<file path="config.mk">
export PLATFORM = asap7
export DESIGN_NAME = uart_sequencer_flat
export DESIGN_NICKNAME = d
export VERILOG_FILES = /design/src/rtl/uart_pkg.sv /design/src/rtl/uart_sequencer_if.sv /design/src/rtl/rr_arbiter.sv /design/src/rtl/uart_sequencer.sv /design/src/flat_wrapper.sv
export SDC_FILE = /design/constraint.sdc
export NUM_CORES = 1
export LEC_CHECK = 0
export BUFFER_PORTS_ARGS = -buffer_cell BUFx2_ASAP7_75t_R
export CAP_MARGIN = 20
export CORE_MARGIN = 1
export CORE_UTILIZATION = 40
export CORNER = TC
export CTS_CLUSTER_DIAMETER = 5
export DETAILED_ROUTE_END_ITERATION = 8
export PLACE_DENSITY = 0.66
export SLEW_MARGIN = 20
export SYNTH_ARGS = -nofsm -noshare
export SYNTH_HDL_FRONTEND = slang
export SYNTH_SLANG_ARGS = --single-unit
</file>
<file path="constraint.sdc">
# times in ps, capacitances in fF
create_clock -name clk -period 318 [get_ports clk]
set_clock_uncertainty 10 [all_clocks]
set_input_delay 63.6 -clock clk [delete_from_list [all_inputs] [get_ports clk]]
set_output_delay 63.6 -clock clk [all_outputs]
set_load 1 [all_outputs]
</file>
<file path="src/rtl/uart_pkg.sv">
// Shared types and constants for the UART bus-master sequencer.
package uart_pkg;

    typedef enum logic [2:0] {
        IDLE,
        POLL,
        POLL_WAIT,
        RX_READ,
        RX_WAIT,
        TX_WRITE,
        GUARD
    } state_e;

    localparam logic [1:0] UART_ADDR_DATA   = 2'd0;
    localparam logic [1:0] UART_ADDR_STATUS = 2'd1;
    localparam int         STAT_TX_BUSY     = 0;
    localparam int         STAT_RX_RDY      = 1;

    // Index width that stays legal for a single requester.
    function automatic int idx_w(input int n);
        return (n > 1) ? $clog2(n) : 1;
    endfunction

endpackage

</file>
<file path="src/rtl/uart_sequencer_if.sv">
// Requester streams, RX stream and UART register port of the sequencer.
interface uart_sequencer_if #(parameter int N_REQ = 2);

    logic [N_REQ-1:0]      req_valid;
    logic [N_REQ-1:0][7:0] req_data;
    logic [N_REQ-1:0]      req_ready;
    logic                  rx_valid;
    logic [7:0]            rx_data;
    logic                  rx_ready;
    logic                  rx_overrun;
    logic                  uart_cs;
    logic                  uart_rw;
    logic [1:0]            uart_addr;
    logic [7:0]            uart_wdata;
    logic [7:0]            uart_rdata;
    logic                  uart_irq;

    modport master (
        input  req_valid, req_data, rx_ready, uart_rdata, uart_irq,
        output req_ready, rx_valid, rx_data, rx_overrun,
               uart_cs, uart_rw, uart_addr, uart_wdata
    );

    modport slave (
        output req_valid, req_data, rx_ready, uart_rdata, uart_irq,
        input  req_ready, rx_valid, rx_data, rx_overrun,
               uart_cs, uart_rw, uart_addr, uart_wdata
    );

endinterface

</file>
<file path="src/rtl/rr_arbiter.sv">
// Combinational round-robin pick: first asserted request at or after ptr, wrapping.
module rr_arbiter
    import uart_pkg::*;
#(
    parameter int N  = 2,
    parameter int PW = idx_w(N)
) (
    input  logic [N-1:0]  req_i,
    input  logic [PW-1:0] ptr_i,
    output logic [PW-1:0] grant_o,
    output logic          any_req_o
);

    function automatic logic [PW-1:0] rot(input logic [PW-1:0] p, input int k);
        int s;
        s = int'(p) + k;
        if (s >= N) s = s - N;
        return PW'(s);
    endfunction

    // Scan from the far end so the nearest request to ptr is the last one written.
    always_comb begin
        grant_o   = ptr_i;
        any_req_o = 1'b0;
        for (int k = N - 1; k >= 0; k--) begin
            if (req_i[rot(ptr_i, k)]) begin
                grant_o   = rot(ptr_i, k);
                any_req_o = 1'b1;
            end
        end
    end

endmodule

</file>
<file path="src/rtl/uart_sequencer.sv">
// Polls the UART status register, drains RX into a stream and round-robins TX
// bytes from N_REQ requesters onto the UART data register.
module uart_sequencer
    import uart_pkg::*;
#(
    parameter int N_REQ        = 2,
    parameter int GUARD_CYCLES = 8
) (
    input  logic              clk,
    input  logic              rst,
    uart_sequencer_if.master  bus
);

    localparam int             PW         = idx_w(N_REQ);
    localparam int             CW         = $clog2(GUARD_CYCLES + 1);
    localparam logic [CW-1:0]  GUARD_LOAD = CW'(GUARD_CYCLES - 1);

    state_e             state_q, state_d;
    logic [PW-1:0]      ptr_q, ptr_d;
    logic [PW-1:0]      grant_q, grant_d;
    logic [CW-1:0]      gcnt_q, gcnt_d;
    logic               cs_q, cs_d;
    logic               rw_q, rw_d;
    logic [1:0]         addr_q, addr_d;
    logic [7:0]         wdata_q, wdata_d;
    logic [N_REQ-1:0]   req_ready_q, req_ready_d;
    logic               rx_valid_q, rx_valid_d;
    logic [7:0]         rx_data_q, rx_data_d;
    logic               overrun_q, overrun_d;

    logic [PW-1:0]      arb_grant;
    logic               arb_any;

    rr_arbiter #(.N(N_REQ), .PW(PW)) u_arb (
        .req_i     (bus.req_valid),
        .ptr_i     (ptr_q),
        .grant_o   (arb_grant),
        .any_req_o (arb_any)
    );

    always_comb begin
        state_d    = state_q;
        ptr_d      = ptr_q;
        grant_d    = grant_q;
        gcnt_d     = gcnt_q;
        wdata_d    = wdata_q;
        rx_valid_d = rx_valid_q;
        rx_data_d  = rx_data_q;
        overrun_d  = overrun_q;

        if (rx_valid_q && bus.rx_ready) rx_valid_d = 1'b0;

        case (state_q)
            IDLE: if ((|bus.req_valid) || bus.uart_irq) state_d = POLL;
            POLL: state_d = POLL_WAIT;
            POLL_WAIT: begin
                grant_d = arb_grant;
                state_d = IDLE;
                // RX drains first; an already-full RX stream marks overrun and lets TX try.
                if (bus.uart_rdata[STAT_RX_RDY] && !rx_valid_q) begin
                    state_d = RX_READ;
                end else begin
                    if (bus.uart_rdata[STAT_RX_RDY]) overrun_d = 1'b1;
                    if (!bus.uart_rdata[STAT_TX_BUSY] && arb_any) begin
                        state_d = TX_WRITE;
                        wdata_d = bus.req_data[arb_grant];
                    end
                end
            end
            RX_READ: state_d = RX_WAIT;
            RX_WAIT: begin
                rx_data_d  = bus.uart_rdata;
                rx_valid_d = 1'b1;
                state_d    = IDLE;
            end
            TX_WRITE: begin
                ptr_d   = (int'(grant_q) == N_REQ - 1) ? '0 : grant_q + 1'b1;
                gcnt_d  = GUARD_LOAD;
                state_d = GUARD;
            end
            GUARD: begin
                if (gcnt_q == '0) state_d = IDLE;
                else              gcnt_d  = gcnt_q - 1'b1;
            end
            default: state_d = IDLE;
        endcase

        // Bus outputs are registered, so they follow the state being entered.
        cs_d        = (state_d == POLL) || (state_d == RX_READ) || (state_d == TX_WRITE);
        rw_d        = (state_d != TX_WRITE);
        addr_d      = (state_d == POLL) ? UART_ADDR_STATUS : UART_ADDR_DATA;
        req_ready_d = '0;
        if (state_d == TX_WRITE) req_ready_d[grant_d] = 1'b1;
    end

    always_ff @(posedge clk) begin
        if (rst) begin
            state_q     <= IDLE;
            ptr_q       <= '0;
            grant_q     <= '0;
            gcnt_q      <= '0;
            cs_q        <= 1'b0;
            rw_q        <= 1'b1;
            addr_q      <= UART_ADDR_DATA;
            wdata_q     <= '0;
            req_ready_q <= '0;
            rx_valid_q  <= 1'b0;
            rx_data_q   <= '0;
            overrun_q   <= 1'b0;
        end else begin
            state_q     <= state_d;
            ptr_q       <= ptr_d;
            grant_q     <= grant_d;
            gcnt_q      <= gcnt_d;
            cs_q        <= cs_d;
            rw_q        <= rw_d;
            addr_q      <= addr_d;
            wdata_q     <= wdata_d;
            req_ready_q <= req_ready_d;
            rx_valid_q  <= rx_valid_d;
            rx_data_q   <= rx_data_d;
            overrun_q   <= overrun_d;
        end
    end

    assign bus.uart_cs    = cs_q;
    assign bus.uart_rw    = rw_q;
    assign bus.uart_addr  = addr_q;
    assign bus.uart_wdata = wdata_q;
    assign bus.req_ready  = req_ready_q;
    assign bus.rx_valid   = rx_valid_q;
    assign bus.rx_data    = rx_data_q;
    assign bus.rx_overrun = overrun_q;

endmodule

</file>
<file path="src/flat_wrapper.sv">
// flat-port wrapper written by rule: the top's interface ports become plain ports
module uart_sequencer_flat import uart_pkg::*;
#(
    parameter int N_REQ        = 2,
    parameter int GUARD_CYCLES = 8
)
  (clk, rst, bus_req_valid, bus_req_data, bus_rx_ready, bus_uart_rdata, bus_uart_irq, bus_req_ready, bus_rx_valid, bus_rx_data, bus_rx_overrun, bus_uart_cs, bus_uart_rw, bus_uart_addr, bus_uart_wdata);
  uart_sequencer_if #(.N_REQ(N_REQ)) bus_i ();
  input  logic clk;
  input  logic rst;
  input wire logic [$bits(bus_i.req_valid)-1:0] bus_req_valid;
  input wire logic [$bits(bus_i.req_data)-1:0] bus_req_data;
  input wire logic [$bits(bus_i.rx_ready)-1:0] bus_rx_ready;
  input wire logic [$bits(bus_i.uart_rdata)-1:0] bus_uart_rdata;
  input wire logic [$bits(bus_i.uart_irq)-1:0] bus_uart_irq;
  output wire logic [$bits(bus_i.req_ready)-1:0] bus_req_ready;
  output wire logic [$bits(bus_i.rx_valid)-1:0] bus_rx_valid;
  output wire logic [$bits(bus_i.rx_data)-1:0] bus_rx_data;
  output wire logic [$bits(bus_i.rx_overrun)-1:0] bus_rx_overrun;
  output wire logic [$bits(bus_i.uart_cs)-1:0] bus_uart_cs;
  output wire logic [$bits(bus_i.uart_rw)-1:0] bus_uart_rw;
  output wire logic [$bits(bus_i.uart_addr)-1:0] bus_uart_addr;
  output wire logic [$bits(bus_i.uart_wdata)-1:0] bus_uart_wdata;
  assign bus_i.req_valid = bus_req_valid;
  assign bus_i.req_data = bus_req_data;
  assign bus_i.rx_ready = bus_rx_ready;
  assign bus_i.uart_rdata = bus_uart_rdata;
  assign bus_i.uart_irq = bus_uart_irq;
  assign bus_req_ready = bus_i.req_ready;
  assign bus_rx_valid = bus_i.rx_valid;
  assign bus_rx_data = bus_i.rx_data;
  assign bus_rx_overrun = bus_i.rx_overrun;
  assign bus_uart_cs = bus_i.uart_cs;
  assign bus_uart_rw = bus_i.uart_rw;
  assign bus_uart_addr = bus_i.uart_addr;
  assign bus_uart_wdata = bus_i.uart_wdata;
  uart_sequencer #(.N_REQ(N_REQ), .GUARD_CYCLES(GUARD_CYCLES)) u_core (.clk(clk), .rst(rst), .bus(bus_i));
endmodule
</file>
==> impl_metrics.ini, run 1 <==
[worst_setup_path]
r2r-end = u_core.bus.rx_data[0]
cp.arrival_ps = 289
reg2regPathDepth = 4
crit_type = flip-flop to flip-flop
path_max_fanout = 17
cp.required_ps = 345
rrSetupSlack_ps = 56
critPathLaunchType = flip-flop
r2r_start = u_core.state_q[1]
endpoint_kind = flip-flop

[clocking]
clkTransAtPathRegs_ps = 27
cts_setup_buffers = 0
post_cts_resized = 0
cts_sinks = 31
cts_buffers = 5
cts-root-buf = BUFx2
cts_hold_buffers = 0
htreeDepth = 2
clk_latency_ps = 49
cts_max_path_buffers = 2
cts_tree = done

[sta]
finalSetupTns_ps = 0
rsz0062_at_grt = false
hold_slack_ps = 27.5
fin_crit_sh = 0.824
fmax_ghz = 3.82
worst_slack_ps = 56.0
max_slew.worst_pin.slew_ps = 135
finalHoldViolCount = 0
slew_viol_final = 0
fin_crit_ps = 262
slew_headroom = 0.577
setup_violations = 0

[yosys]
yosys-top-cells-area = DFFHQNx1 (44%), OR2x2 (7.2%), OA211x2 (6.8%), INVx1 (6.4%), NAND2x1 (5.5%)
synth_comb_area_leader = simple AND/OR/NAND/NOR gates
synth_warnings = 1
synth_compound_area_frac = 0.191
synthSimpleGateAreaFrac = 0.237
synth-adder-area-share = 0.0128
syn_inst = 160
syn_area_per_cell_um2 = 0.128
ys.flop_type = DFFHQNx1
async_flop_share = 0
synth_area_um2 = 20.6
ys_ff_latch = 31
ys_seq_area_frac = 0.440
ys_top_cells_by_count = DFFHQNx1 (31), INVx1 (30), OR2x2 (17)
ys_types = 30
synth_top_area_cell = DFFHQNx1
synthXorXnorAreaFrac = 0
yosys.area.top_type_share = 0.440
syn_nets = 190
synth_most_common_cell = DFFHQNx1

[layout]
nets = 242
drive_above_1_share = 0.472
area_delta_synth_final_pct = 25.0
seqCellArea_um2 = 9.04
multi_input_area_um2 = 9.05
utilization = 0.514
antenna_cells = 0
fill_cells = 270

[route]
totalWireLength_um = 380
drc_errors = 0
dr_total_vias = 1497
postRouteAntennaNets = 0
m4_wirelength_um = 26
dr.pass1.iters = 3
drt_iter0_drc = 42
wirelength_m2_um = 144
avgRoutedWirePerCell_um = 1.44
vias_per_cell = 5.67
wl_m3_um = 166

[floorplan]
dieArea_um2 = 84.1
rows = 26
die_h_um = 9.17
coreArea_um2 = 50.0
die_w_um = 9.17
io_pins = 54
initial_utilization = 0.411

[power_and_ir_drop]
cellLeakagePower_nw = 23.6
ir_drop_mv = 2.22
p_per_area_mw_per_mm2 = 10100

[global_route]
grt_pass1_wl_um = 638
track_usage = 0.0592
globalRouteOverflowTotal = 0
grt_max_degree = 18
grt_pass1_vias = 1571

[placement]
port_buffers = 52
hpwl_um = 291
pre_cts_slack_ps = 57.9
gp_congestion = 0.504

[hold_path]
min_to = u_core.bus.rx_valid
min-delay-start = bus_rx_ready
min_path_cells = 3
min-delay-path-class = input port to flip-flop

[flow_run]
drv_cap = 0

[run_status]
status = finished clean
-- per-layer routing --
| metal | GRT usage | part of all wire |
|---|---|---|
| M2 | 0.113 | 0.38 |
| M3 | 0.107 | 0.44 |
| M4 | 0.0263 | 0.068 |
| M5 | 0.0465 | 0.11 |
| M6 | 0 | 0 |
| M7 | 0 | 0 |
-- flip-flops by register name, summed over array words and instances, names as in the netlist --
name,count
u_core.bus.req_ready,2
u_core.bus.rx_valid,1
u_core.ptr_q,1
u_core.bus.uart_addr,1
u_core.state_q,3
u_core.gcnt_q,4
u_core.bus.uart_wdata,8
u_core.bus.rx_data,8
u_core.grant_q,1
u_core.bus.rx_overrun,1
u_core.bus.uart_rw,1
-- worst max-delay path by stage --
stage | from | endpoint | cells past startpoint
finish | u_core.state_q[1] | u_core.bus.rx_data[0] | 4
global route | u_core.state_q[0] | u_core.bus.rx_data[0] | 4
detailed placement | u_core.state_q[0] | u_core.bus.rx_data[6] | 4
CTS | u_core.state_q[0] | u_core.bus.rx_data[1] | 4
global placement | u_core.state_q[0] | u_core.bus.rx_data[5] | 4
floorplan | u_core.state_q[2] | u_core.bus.uart_wdata[2] | 5
-- final cells by class --
type,count,area share
multi-input cells,88,0.352
clock buffers,7,0.0267
well taps,52,0.0590
inverters,32,0.0579
repair buffers,53,0.151
flip-flops and latches,31,0.352
tie cells,1,0.00170
-- where the power goes --
group          switching, W  leakage [nW]  internal (W)  total [W]
logic             0.0000235          16.0     0.0000266  0.0000501
clock network     0.0000370         0.784     0.0000348  0.0000719
registers        0.00000865          6.81      0.000128   0.000137
total             0.0000692          23.6      0.000189   0.000259
-- cells in the final DEF, fill, tap and decap left out --
master and instances:
INVx6 1, OR4x1 2, OR2x2 17, TIELOx1 1, NAND2x1 13, AND4x1 3, BUFx3 1, BUFx4f 1
AND2x2 2, AOI21x1 3, MAJx2 2, AND5x1 1, AO21x1 4, NOR2x1 2, BUFx2 57, AOI211x1 1
OR3x1 7, OAI22x1 1, INVx1 30, INVx2 1, OA211x2 12, AO221x1 1, OAI21x1 1, AND3x1 3
OA21x2 3, NOR3x2 1, BUFx10 1, DFFHQNx1 31, AO32x1 8, OR3x2 1
-- cells by family (layout without fill, tap and decap cells) --
| family | count (synthesis) | in the layout |
|---|---|---|
| AO/OA/AOI/OAI | 34 | 34 |
| AND/OR/NAND/NOR | 52 | 52 |
| adder cells (fa/ha/maj) | 2 | 2 |
| other | 1 | 1 |
| buffers and inverters | 40 | 92 |
| flip-flops | 31 | 31 |
-- worst max-delay path, stage by stage (launching register included) --
cell and delay, ps:
DFFHQNx1 81, INVx2 22, OR3x1 78, NAND2x1 26, OA211x2 30
-- stage by stage --
stage | cells | power [W] | area [µm²]
after global placement | 257 | 0.000192 | 25.0
after global routing | 264 | 0.000268 | 25.7
after CTS | 264 | 0.000261 | 25.7
after floorplan | 160 | 0.000182 | 20.6
final | 264 | 0.000259 | 25.7
after detailed placement | 257 | 0.000192 | 25.0
Note: power is estimated with default switching activity, not from simulation.
==> run 2: changes to the inputs <==
Clock period 318 ps to 250 ps, I/O delays scaled along.
==> impl_metrics.ini, run 2 (synthesis results as in run 1) <==
[run_status]
status = finished clean

[sta]
fmax_ghz = 4.43
max_slew.worst_pin.slew_ps = 52.5
fin_crit_ps = 226
hold_slack_ps = 11.5
setup_violations = 0
finalSetupTns_ps = 0
worst_slack_ps = 24.4
fin_crit_sh = 0.902
slew_headroom = 0.836
slew_viol_final = 0
rsz0062_at_grt = false
finalHoldViolCount = 0

[global_route]
track_usage = 0.0600
grt_pass1_wl_um = 659
gr-usage-m4 = 0.0206
grt_pass1_vias = 1589
grt_max_degree = 18
m3_usage = 0.112
globalRouteOverflowTotal = 0
busiest_layer = M2
gr-usage-m2 = 0.118

[placement]
pre_cts_slack_ps = 21.8
dpl_cell_area_um2 = 25.6
port_buffers = 52
gp_congestion = 0.513
hpwl_um = 304

[layout]
fill_cells = 288
final_cell_mix = BUFx2 (57), DFFHQNx1 (31), INVx1 (30)
drive_above_1_share = 0.491
nets = 249
area_delta_synth_final_pct = 29.4
stdcell_area_um2 = 26.6
antenna_cells = 0
layout_commonest_cell = BUFx2

[worst_setup_path]
endpoint_kind = output port
critPathLaunchType = flip-flop
cp.required_ps = 190
crit_type = flip-flop to output port
path_max_fanout = 4
cp.arrival_ps = 166

[floorplan]
rows = 26
io_pins = 54
dieArea_um2 = 84.1
die_w_um = 9.17
die_h_um = 9.17
initial_utilization = 0.411
coreArea_um2 = 50.0

[route]
drc_errors = 0
wirelength_m2_um = 142
vias_per_cell = 5.74
wl_m3_um = 181
m4_wirelength_um = 22
dr_total_vias = 1561
avgRoutedWirePerCell_um = 1.42
totalWireLength_um = 386
dr.pass1.iters = 3
drt_iter0_drc = 57
postRouteAntennaNets = 0

[flow_run]
drv_cap = 0

[hold_path]
min-delay-path-class = input port to flip-flop

[clocking]
cts_hold_buffers = 0
cts-root-buf = BUFx2
cts_tree = done
cts_max_path_buffers = 2
post_cts_resized = 0
cts_sinks = 31
cts_buffers = 5
clk_latency_ps = 50
htreeDepth = 2
cts_setup_buffers = 0
clkTransAtPathRegs_ps = 30

[power_and_ir_drop]
ir_drop_mv = 2.94
p_per_area_mw_per_mm2 = 13700
cellLeakagePower_nw = 25.3
## run 2: cell count changes in the layout (fill, tap and decap cells not counted), sizes merged
| cell | previous run | this run |
|---|---|---|
| BUF | 60 | 68 |
## run 2: final timing paths
kind | startpoint | cells after the start | to | slack (ps)
worst min-delay path | bus_rx_ready | 3 | u_core.bus.rx_valid | 12
worst max-delay path | u_core.bus.rx_valid | 3 | bus_rx_valid | 24
worst min register to register | u_core.bus.rx_overrun | 1 | u_core.bus.rx_overrun | 43
worst max register to register | u_core.state_q[0] | 4 | u_core.gcnt_q[0] | 26
## run 2: area by class of cell
type / count / area [µm²] / share of cell area
Clock buffer: 8 / 0.977 / 0.0367
Inverter: 32 / 1.49 / 0.0559
Multi-Input combinational cell: 88 / 9.05 / 0.340
Sequential cell: 31 / 9.04 / 0.340
Tap cell: 52 / 1.52 / 0.0570
Tie cell: 1 / 0.0437 / 0.00164
Timing Repair Buffer: 60 / 4.49 / 0.169
## run 2: power by group
| group | switching [W] | internal, W |
|---|---|---|
| logic | 0.0000343 | 0.0000380 |
| registers | 0.00000788 | 0.000163 |
| clock network | 0.0000504 | 0.0000703 |
## run 2: critical path: stages, from the launching register on
cell and delay, ps:
DFFHQNx1 58, BUFx3 25, INVx1 12, BUFx2 20
## run 2: per-layer routing
metal / share of wire / vias up
M1: - / 647
M2: 0.37 / 783
M3: 0.47 / 82
M4: 0.057 / 49
M5: 0.10 / 0
M6: 0 / 0
M7: 0 / -
## run 2: per-stage QoR
step                std cells  power (W)   util
floorplan                 160   0.000232      -
global placement          264   0.000250  0.512
detailed placement        264   0.000250  0.512
CTS                       272   0.000366  0.532
global route              272   0.000374  0.532
finish                    272   0.000364  0.532
==> run 3: changes to the inputs <==
Settings changed: CORE_UTILIZATION 40 to 35, GPL_ROUTABILITY_DRIVEN set to 0, PLACE_DENSITY 0.66 to unset.
==> impl_metrics.ini, run 3 (synthesis results as in run 1) <==
[sta]
rsz0062_at_grt = false
fin_crit_sh = 0.945
finalSetupTns_ps = 0
fin_crit_ps = 236
hold_slack_ps = 12.1
slew_headroom = 0.838
setup_violations = 0
fmax_ghz = 4.23
slew_viol_final = 0
finalHoldViolCount = 0
max_slew.worst_pin.slew_ps = 51.8

[clocking]
cts_tree = done
clkTransAtPathRegs_ps = 32
cts_sinks = 31
cts_max_path_buffers = 2
cts_buffers = 5
clk_latency_ps = 51
htreeDepth = 2
cts-root-buf = BUFx2

[route]
drt_iter0_drc = 49
totalWireLength_um = 390
m4_wirelength_um = 47
vias_per_cell = 5.49
dr.pass1.iters = 2
postRouteAntennaNets = 0
drc_errors = 0
dr_total_vias = 1503
wl_m3_um = 164
avgRoutedWirePerCell_um = 1.42
wirelength_m2_um = 149

[placement]
place_inst = 266
port_buffers = 52
hpwl_um = 298
dpl_cell_area_um2 = 25.6

[layout]
fill_cells = 290
area_delta_synth_final_pct = 29.8
multi_input_area_um2 = 9.05
seqCellArea_um2 = 9.05
stdcell_area_um2 = 26.7
final_cell_mix = BUFx2 (57), INVx1 (30), DFFHQNx1 (30)
antenna_cells = 0
nets = 247
layout_commonest_cell = BUFx2
fin_cells = 274
drive_above_1_share = 0.491

[floorplan]
die_h_um = 9.66
rows = 28
initial_utilization = 0.357
coreArea_um2 = 57.6
die_w_um = 9.66
dieArea_um2 = 93.4
io_pins = 54

[global_route]
grt_max_degree = 18
globalRouteOverflowTotal = 0
grt_pass1_vias = 1547
grt_pass1_wl_um = 640
track_usage = 0.0549

[flow_run]
drv_cap = 0

[run_status]
status = finished clean

[power_and_ir_drop]
finalPower_w = 0.000368
ir_drop_mv = 3.86
p_per_area_mw_per_mm2 = 13800
cellLeakagePower_nw = 25.3

[worst_setup_path]
endpoint_kind = output port
critPathLaunchType = flip-flop
path_max_fanout = 7
cp.arrival_ps = 176
cp.required_ps = 190
crit_type = flip-flop to output port

[hold_path]
min-delay-path-class = input port to flip-flop
-- run 3: cell count changes in the layout (fill, tap and decap cells not counted), sizes merged --
cell	change
BUF	-2
-- run 3: what timing repair did --
action,in CTS,in global routing
resized for setup,0,1
hold buffers,0,0
setup buffers,0,0
endpoints found under the hold margin,0,0
endpoints found under the setup margin,0,4
-- run 3: path summary, 6_finish.rpt --
check,startpoint,end,slack [ps],cells past startpoint
worst max register to register,u_core.state_q[2],u_core.bus.uart_wdata[5],19,4
worst max-delay path,u_core.state_q[0],bus_uart_cs,14,2
worst min register to register,u_core.bus.rx_overrun,u_core.bus.rx_overrun,43,1
worst min-delay path,bus_rx_ready,u_core.bus.rx_valid,12,3
-- run 3: worst max-delay path, cell delays in order, from the launching register on --
cell and delay [ps]:
DFFHQNx2 85, INVx6 17, BUFx2 22
-- run 3: report_power, final --
part	switching, W	leakage (nW)	internal, W	total (W)
clock	0.0000523	1.33	0.0000744	0.000127
combinational	0.0000318	17.1	0.0000364	0.0000682
sequential	0.0000102	6.87	0.000163	0.000173
-- run 3: cell type report --
class,count,share of cell area
Multi-Input combinational cell,88,0.339
Tap cell,56,0.0612
Inverter,32,0.0557
Timing Repair Buffer,58,0.164
Clock buffer,8,0.0388
Sequential cell,31,0.339
Tie cell,1,0.00164
-- run 3: per-layer routing --
| layer | vias up | GRT usage | share of wire |
|---|---|---|---|
| M2 | 731 | 0.117 | 0.38 |
| M5 | 0 | 0.0317 | 0.074 |
| M3 | 94 | 0.0953 | 0.42 |
| M4 | 35 | 0.0286 | 0.12 |
| M6 | 0 | 0 | 0 |
| M7 | - | 0 | 0 |
| M1 | 643 | - | - |
-- run 3: stage by stage --
stage / setup WS [ps] / utilization
after CTS: 5.66 / 0.463
final: 13.8 / 0.464
after floorplan: 18.9 / -
after detailed placement: 9.65 / 0.445
after global placement: 14.4 / 0.445
after global routing: 5.78 / 0.464
